**src/rtl/ppu_pkg.sv**
```systemverilog
// ppu_pkg: shared definitions for the sprite line evaluation stage.
//   - OAM entry field bit positions (32-bit entry)
//   - Slot field layout (SLOT_W = 24) and a packing helper
//   - Default slot count and evaluation FSM state encoding
package ppu_pkg;

  // OAM entry fields
  localparam int OAM_Y_LSB     = 0;
  localparam int OAM_Y_MSB     = 8;
  localparam int OAM_X_LSB     = 9;
  localparam int OAM_X_MSB     = 17;
  localparam int OAM_TILE_LSB  = 18;
  localparam int OAM_TILE_MSB  = 25;
  localparam int OAM_HFLIP_BIT = 26;
  localparam int OAM_VFLIP_BIT = 27;
  localparam int OAM_PRIO_BIT  = 28;
  localparam int OAM_TALL_BIT  = 29;

  // Slot layout: {prio, hflip, row[3:0], tile[7:0], x[8:0], pad}
  localparam int SLOT_W         = 24;
  localparam int SLOT_PRIO_BIT  = 23;
  localparam int SLOT_HFLIP_BIT = 22;
  localparam int SLOT_ROW_MSB   = 21;
  localparam int SLOT_ROW_LSB   = 18;
  localparam int SLOT_TILE_MSB  = 17;
  localparam int SLOT_TILE_LSB  = 10;
  localparam int SLOT_X_MSB     = 9;
  localparam int SLOT_X_LSB     = 1;
  localparam int SLOT_PAD_BIT   = 0;

  localparam int MAX_SLOTS_DEF = 8;

  typedef enum logic [1:0] {
    ST_IDLE  = 2'd0,
    ST_SCAN  = 2'd1,
    ST_FLUSH = 2'd2,
    ST_FIN   = 2'd3
  } eval_state_e;

  // Assemble one slot word from its fields.
  function automatic logic [SLOT_W-1:0] slot_pack(
    input logic       prio,
    input logic       hflip,
    input logic [3:0] row,
    input logic [7:0] tile,
    input logic [8:0] x
  );
    logic [SLOT_W-1:0] s;
    s = '0;
    s[SLOT_PRIO_BIT]                = prio;
    s[SLOT_HFLIP_BIT]               = hflip;
    s[SLOT_ROW_MSB:SLOT_ROW_LSB]    = row;
    s[SLOT_TILE_MSB:SLOT_TILE_LSB]  = tile;
    s[SLOT_X_MSB:SLOT_X_LSB]        = x;
    s[SLOT_PAD_BIT]                 = 1'b0;
    return s;
  endfunction

endpackage

```
**src/rtl/sprite_line_eval_if.sv**
```systemverilog
// sprite_line_eval_if: OAM read bus between the evaluator and OAM.
//   oam_rd_en  - read strobe (master -> slave)
//   oam_addr   - entry address (master -> slave)
//   oam_rdata  - entry data, valid one cycle after oam_rd_en (slave -> master)
interface sprite_line_eval_if #(
  parameter int AW = 6
);
  logic          oam_rd_en;
  logic [AW-1:0] oam_addr;
  logic [31:0]   oam_rdata;

  modport master (output oam_rd_en, output oam_addr, input oam_rdata);
  modport slave  (input oam_rd_en, input oam_addr, output oam_rdata);
endinterface

```
**src/rtl/sprite_slot_buf.sv**
```systemverilog
// sprite_slot_buf: DEPTH x SLOT_W register file holding the sprites
// selected for one line.
//   clk, rst  - clock, synchronous active-high reset (clears all slots)
//   clr       - clear all slots
//   we        - write enable, wr_idx / wr_data select slot and contents
//   rd_idx    - combinational read index, rd_data its contents
module sprite_slot_buf
  import ppu_pkg::*;
#(
  parameter int DEPTH = MAX_SLOTS_DEF,
  parameter int IW    = 3
) (
  input  logic              clk,
  input  logic              rst,
  input  logic              clr,
  input  logic              we,
  input  logic [IW-1:0]     wr_idx,
  input  logic [SLOT_W-1:0] wr_data,
  input  logic [IW-1:0]     rd_idx,
  output logic [SLOT_W-1:0] rd_data
);

  logic [SLOT_W-1:0] mem_r [DEPTH];

  // Slot storage: clear-all has priority over a write.
  always_ff @(posedge clk) begin
    if (rst || clr) begin
      for (int i = 0; i < DEPTH; i++) begin
        mem_r[i] <= '0;
      end
    end else if (we) begin
      mem_r[wr_idx] <= wr_data;
    end
  end

  assign rd_data = mem_r[rd_idx];

endmodule

```
**src/rtl/sprite_line_eval.sv**
```systemverilog
// sprite_line_eval: per-scanline sprite evaluation.
// On a start pulse, scans all OAM entries for sprites covering line_y and
// latches up to MAX_SLOTS hits (in OAM order) into the slot buffer.
// Optional feature macro: SPRITE_TALL_EN (per-entry double-height sprites).
//   clk, rst    - clock, synchronous active-high reset
//   start       - begin evaluation of line_y (restarts an active scan)
//   line_y      - target line, sampled on start
//   oam         - OAM read bus (master side)
//   busy        - scan in progress
//   done        - one-cycle pulse when slot buffer is final
//   slot_count  - number of valid slots
//   overflow    - more than MAX_SLOTS hits on the line
//   slot_idx    - slot read index, slot_data its contents (0 if unused)
module sprite_line_eval
  import ppu_pkg::*;
#(
  parameter int OAM_ENTRIES = 64,
  parameter int OAM_AW      = 6,
  parameter int MAX_SLOTS   = MAX_SLOTS_DEF,
  parameter int SPR_H       = 8
) (
  input  logic               clk,
  input  logic               rst,
  input  logic               start,
  input  logic [8:0]         line_y,
  sprite_line_eval_if.master oam,
  output logic               busy,
  output logic               done,
  output logic [3:0]         slot_count,
  output logic               overflow,
  input  logic [2:0]         slot_idx,
  output logic [SLOT_W-1:0]  slot_data
);

  localparam logic [OAM_AW-1:0] LAST_ADDR  = OAM_AW'(OAM_ENTRIES - 1);
  localparam logic [3:0]        SLOTS_FULL = 4'(MAX_SLOTS);
  localparam logic [8:0]        H_NORM     = 9'(SPR_H);
`ifdef SPRITE_TALL_EN
  localparam logic [8:0]        H_TALL     = 9'(2 * SPR_H);
`endif

  eval_state_e       state_r, state_s;
  logic [8:0]        line_r;
  logic [OAM_AW-1:0] addr_r;
  logic              rd_en_r;
  logic              rd_vld_r;   // oam_rdata holds an entry to evaluate
  logic [3:0]        count_r;
  logic              ovf_r;
  logic              busy_r;
  logic              done_r;

  logic [8:0]        ent_y_s;
  logic [8:0]        diff_s;
  logic [8:0]        height_s;
  logic [8:0]        row_full_s;
  logic [3:0]        row_s;
  logic              eval_s;
  logic              hit_s;
  logic              wr_s;
  logic              full_hit_s;
  logic [SLOT_W-1:0] wr_data_s;
  logic [SLOT_W-1:0] rd_data_s;
  logic              unused_s;

  // Compare stage: decide whether the returned entry covers the line.
  always_comb begin
    ent_y_s = oam.oam_rdata[OAM_Y_MSB:OAM_Y_LSB];
    // 9-bit wrap-around: sprites near y=511 reach into lines 0..height-2
    diff_s  = line_r - ent_y_s;
`ifdef SPRITE_TALL_EN
    if (oam.oam_rdata[OAM_TALL_BIT]) begin
      height_s = H_TALL;
    end else begin
      height_s = H_NORM;
    end
`else
    height_s = H_NORM;
`endif
    if (oam.oam_rdata[OAM_VFLIP_BIT]) begin
      row_full_s = height_s - 9'd1 - diff_s;
    end else begin
      row_full_s = diff_s;
    end
`ifdef SPRITE_TALL_EN
    row_s = row_full_s[3:0];
`else
    row_s = {1'b0, row_full_s[2:0]};
`endif
    // A start pulse discards whatever read is in flight.
    eval_s     = rd_vld_r && !start && ((state_r == ST_SCAN) || (state_r == ST_FLUSH));
    hit_s      = eval_s && (diff_s < height_s);
    wr_s       = hit_s && (count_r < SLOTS_FULL);
    full_hit_s = hit_s && !(count_r < SLOTS_FULL);
    wr_data_s  = slot_pack(oam.oam_rdata[OAM_PRIO_BIT], oam.oam_rdata[OAM_HFLIP_BIT], row_s,
                           oam.oam_rdata[OAM_TILE_MSB:OAM_TILE_LSB],
                           oam.oam_rdata[OAM_X_MSB:OAM_X_LSB]);
  end

  assign unused_s = ^{oam.oam_rdata[31:29], row_full_s[8:3]};

  // Next-state logic: start always (re)enters SCAN.
  always_comb begin
    state_s = state_r;
    case (state_r)
      ST_IDLE: begin
        if (start) begin
          state_s = ST_SCAN;
        end else begin
          state_s = ST_IDLE;
        end
      end
      ST_SCAN: begin
        if (start) begin
          state_s = ST_SCAN;
        end else if (full_hit_s) begin
          state_s = ST_FIN;
        end else if (addr_r == LAST_ADDR) begin
          state_s = ST_FLUSH;
        end else begin
          state_s = ST_SCAN;
        end
      end
      ST_FLUSH: begin
        if (start) begin
          state_s = ST_SCAN;
        end else begin
          state_s = ST_FIN;
        end
      end
      ST_FIN: begin
        if (start) begin
          state_s = ST_SCAN;
        end else begin
          state_s = ST_IDLE;
        end
      end
      default: begin
        state_s = ST_IDLE;
      end
    endcase
  end

  // State, address generator, slot counter and registered outputs.
  always_ff @(posedge clk) begin
    if (rst) begin
      state_r  <= ST_IDLE;
      line_r   <= 9'd0;
      addr_r   <= '0;
      rd_en_r  <= 1'b0;
      rd_vld_r <= 1'b0;
      count_r  <= 4'd0;
      ovf_r    <= 1'b0;
      busy_r   <= 1'b0;
      done_r   <= 1'b0;
    end else begin
      state_r <= state_s;
      done_r  <= (state_r == ST_FIN);
      busy_r  <= (state_s != ST_IDLE);
      rd_en_r <= (state_s == ST_SCAN);
      if (start) begin
        line_r   <= line_y;
        addr_r   <= '0;
        rd_vld_r <= 1'b0;
        count_r  <= 4'd0;
        ovf_r    <= 1'b0;
      end else begin
        // the read issued now is evaluated only if the scan continues
        rd_vld_r <= rd_en_r && ((state_s == ST_SCAN) || (state_s == ST_FLUSH));
        if ((state_r == ST_SCAN) && (state_s == ST_SCAN)) begin
          addr_r <= addr_r + 1'b1;
        end else begin
          addr_r <= '0;
        end
        if (wr_s) begin
          count_r <= count_r + 4'd1;
        end
        if (full_hit_s) begin
          ovf_r <= 1'b1;
        end
      end
    end
  end

  sprite_slot_buf #(
    .DEPTH (MAX_SLOTS),
    .IW    (3)
  ) u_slot_buf (
    .clk     (clk),
    .rst     (rst),
    .clr     (start),
    .we      (wr_s),
    .wr_idx  (count_r[2:0]),
    .wr_data (wr_data_s),
    .rd_idx  (slot_idx),
    .rd_data (rd_data_s)
  );

  assign oam.oam_rd_en = rd_en_r;
  assign oam.oam_addr  = addr_r;
  assign busy          = busy_r;
  assign done          = done_r;
  assign slot_count    = count_r;
  assign overflow      = ovf_r;
  assign slot_data     = ({1'b0, slot_idx} < count_r) ? rd_data_s : '0;

endmodule

```
**src/flat_wrapper.sv**
```systemverilog
// flat-port wrapper written by rule: the top's interface ports become plain ports
module sprite_line_eval_flat import ppu_pkg::*;
#(
  parameter int OAM_ENTRIES = 64,
  parameter int OAM_AW      = 6,
  parameter int MAX_SLOTS   = MAX_SLOTS_DEF,
  parameter int SPR_H       = 8
)
  (clk, rst, start, line_y, busy, done, slot_count, overflow, slot_idx, slot_data, oam_oam_rd_en, oam_oam_addr, oam_oam_rdata);
  sprite_line_eval_if #(.AW(6)) oam_i ();
  input  logic clk;
  input  logic rst;
  input  logic start;
  input  logic [8:0] line_y;
  output logic busy;
  output logic done;
  output logic [3:0] slot_count;
  output logic overflow;
  input  logic [2:0] slot_idx;
  output logic [SLOT_W-1:0] slot_data;
  output wire logic [$bits(oam_i.oam_rd_en)-1:0] oam_oam_rd_en;
  output wire logic [$bits(oam_i.oam_addr)-1:0] oam_oam_addr;
  input wire logic [$bits(oam_i.oam_rdata)-1:0] oam_oam_rdata;
  assign oam_oam_rd_en = oam_i.oam_rd_en;
  assign oam_oam_addr = oam_i.oam_addr;
  assign oam_i.oam_rdata = oam_oam_rdata;
  sprite_line_eval #(.OAM_ENTRIES(OAM_ENTRIES), .OAM_AW(OAM_AW), .MAX_SLOTS(MAX_SLOTS), .SPR_H(SPR_H)) u_core (.clk(clk), .rst(rst), .start(start), .line_y(line_y), .oam(oam_i), .busy(busy), .done(done), .slot_count(slot_count), .overflow(overflow), .slot_idx(slot_idx), .slot_data(slot_data));
endmodule
```
**config.mk**
```make
export PLATFORM = asap7
export DESIGN_NAME = sprite_line_eval_flat
export DESIGN_NICKNAME = d
export VERILOG_FILES = /design/src/rtl/ppu_pkg.sv /design/src/rtl/sprite_line_eval_if.sv /design/src/rtl/sprite_slot_buf.sv /design/src/rtl/sprite_line_eval.sv /design/src/flat_wrapper.sv
export SDC_FILE = /design/constraint.sdc
export NUM_CORES = 1
export LEC_CHECK = 0
export BUFFER_PORTS_ARGS = -buffer_cell BUFx2_ASAP7_75t_R
export CORE_MARGIN = 1
export CORE_UTILIZATION = 30
export CORNER = TC
export CTS_CLUSTER_DIAMETER = 15
export DETAILED_ROUTE_END_ITERATION = 6
export PLACE_DENSITY = 0.54
export SETUP_SLACK_MARGIN = 30.0
export SLEW_MARGIN = 20
export SYNTH_ARGS = -nofsm -noshare
export SYNTH_HDL_FRONTEND = slang
export SYNTH_SLANG_ARGS = --single-unit
```
**constraint.sdc**
```tcl
# times in ps, capacitances in fF
create_clock -name clk -period 1350 [get_ports clk]
set_input_delay 337.5 -clock clk [delete_from_list [all_inputs] [get_ports clk]]
set_output_delay 337.5 -clock clk [all_outputs]
set_load 2 [all_outputs]
```
==> flow_summary.ini <==
[sta]
rsz0062_at_grt = false
min_period_over_period = 0.761
setup-violations-final = 0
hold_viol_final = 0
tightest_slew_ps = 240
fin_hold_ws_ps = 55.2
maxSlewHeadroom = 0.249
fin_crit_ps = 1027
report.final.slew_viol_count = 0
skew_ps = 6.41
fmax_mhz = 974
fin_setup_tns_ps = 0

[floorplanning]
row_count = 84
die_y_um = 24.8
initial_core_util = 0.302
dieArea_sq_um = 615
ioPinCount = 85
die_w_um = 24.8
core_area_sq_um = 516

[layout]
multi_input_area_sq_um = 82.1
nNetsFinal = 1279
syn_to_final_growth_pct = 4.76
n_antenna_cell = 0
fin_cells = 1405
fillers = 2369
register_area_sq_um = 58.9
fin_area_sq_um = 163
drive_above_1_share = 0.285

[clock_network]
cts_buffer_depth = 3
clk_latency_ps = 80
post_cts_resized = 0
clkTransAtPathRegs_ps = 17
cts-root-buf = BUFx8
cts_tree = done
cts_setup_buffers = 0
cts_num_sinks = 202
hold_buffers = 0
htreeDepth = 1
cts_buffers = 13

[place]
dp_hpwl_mm = 2.22
gp_congestion = 0.551
dpl_cell_area_sq_um = 158
dp.cells = 1380
io_buffers = 79

[grt]
overflow = 0
track_usage = 0.0778
grt_pass1_wl_mm = 5.99
grt_pass1_vias = 10300
grt_max_degree = 91

[synthesis]
ys_seq_area_frac = 0.378
synth_area_sq_um = 156
syn_area_per_cell_sq_um = 0.125
yosys_warnings = 1
ys.flop_type = DFFHQNx1
synth-seq-cells = 202
syn_inst = 1246
yosys.area.top_type_share = 0.378
yosys.cell_count.top_type = DFFHQNx1
synth_top_area_cell = DFFHQNx1
postSynth.asyncResetShare = 0
synth_common_cells = DFFHQNx1 (202), OA211x2 (188), AO21x1 (160)
synth_top_cells_by_area = DFFHQNx1 (38%), OA211x2 (14%), AO21x1 (9.0%), NAND2x1 (6.1%), BUFx2 (5.3%)
synth.distinct_cells = 36

[route]
m4_wirelength_um = 385
totalWireLength_mm = 4.08
m3_length_mm = 1.92
dr_total_vias = 11500
drcViolationCount = 0
wl_m2_mm = 1.70
viasPerCell = 8.21
wire_per_inst_um = 2.90
firstDrtPassIters = 4
ant_nets = 0
first_iter_violations = 253
top_layer = M5

[worst_hold_path]
hold_path.class = flop to flop

[run_status]
outcome = complete, no violations

[pwr]
p_leak_nw = 148
ir_drop_mv = 0.781
pwr_density_cell_mw_per_mm2 = 2190

[setup_path]
path_class = input port to output port
worstPathArrival_ps = 689
worstPathRequired_ps = 1013
critPathMaxFanout = 43
end_kind = output port
start_kind = input port

[flow_run]
maxCapViolCount = 0
==> final timing paths <==
path               startpoint                       endpoint  slack [ps]  cells after the start
min           u_core.overflow                u_core.overflow          55                      1
min reg2reg   u_core.overflow                u_core.overflow          55                      1
max reg2reg  u_core.line_r[1]  u_core.u_slot_buf.mem_r[7][3]         742                     10
max               slot_idx[1]                  slot_data[10]         323                      7
==> layout by cell type (no fill, tap or decap), types with 3 or more instances in the layout <==
master,Yosys,layout
OA211x2,188,188
DFFHQNx1,202,202
BUFx2,114,83
BUFx6f,9,7
NOR2x2,3,3
XNOR2x2,10,10
OA21x2,5,5
BUFx16f,0,10
AO22x1,23,23
NOR3x1,4,4
MAJx2,4,4
OAI21x1,3,3
AOI211x1,3,3
AND3x1,31,31
AND4x1,68,68
AO21x1,160,160
XOR2x2,9,9
OR4x1,3,3
AND2x2,9,9
OR2x2,5,5
AOI21x1,7,7
NOR2x1,92,92
OAI22x1,3,3
BUFx3,4,10
INVx1,111,111
NAND2x1,109,109
OR3x1,50,50
BUFx8,0,3
NAND3x1,6,6
==> critical path, cell delays in order <==
cell	delay [ps]
BUFx2	24
BUFx3	55
MAJx2	49
MAJx2	29
NAND2x1	89
AND3x1	56
BUFx2	25
==> per-stage QoR <==
| step | total power [mW] | util | setup slack, ps |
|---|---|---|---|
| 6_report | 0.358 | 0.317 | 323 |
| 5_1_grt | 0.366 | 0.317 | 313 |
| 4_1_cts | 0.359 | 0.315 | 324 |
| 3_5_place_dp | 0.228 | 0.306 | 319 |
| 3_3_place_gp | 0.228 | 0.306 | 325 |
| 2_1_floorplan | 0.220 | - | 485 |
==> layout make-up <==
class	instances	share of cell area
tap	168	0.0300
multi-input combinational	805	0.503
clock inverter	1	0.000625
timing repair buffer	96	0.0472
clock buffer	20	0.0285
inverter	111	0.0297
sequential	202	0.361
tie	2	0.000536
==> power by group <==
part	switching, mW	internal (mW)	total [mW]
combinational	0.0270	0.0157	0.0427
clock	0.0647	0.0715	0.136
sequential	0.00116	0.178	0.179
total	0.0928	0.265	0.358
==> flip-flops by register name, indices dropped and copies added, names as in the netlist <==
signal	cells
u_core.busy	1
u_core.slot_count	4
u_core.oam.oam_rd_en	1
u_core.state_r	2
u_core.oam.oam_addr	6
u_core.rd_vld_r	1
u_core.line_r	9
u_core.overflow	1
u_core.done	1
u_core.u_slot_buf.mem_r	176
==> kinds of logic (layout without fill, tap and decap cells) <==
group,Yosys count,count (layout),synth area share
and+or+nand+nor,382,382,0.227
other,1,2,0.000281
AOI/OAI and AO/OA,399,399,0.275
DFF,202,202,0.378
xor gates and xnor gates,19,19,0.0196
buffers and inverters,238,228,0.0952
adders and majority gates,5,5,0.00468
==> routing by layer <==
metal	global-route usage	vias up
M5	0.0103	0
M1	-	4339
M2	0.190	6548
M7	0	-
M3	0.155	619
M6	0	0
M4	0.0214	35
Note: power is estimated with default switching activity, not from simulation.
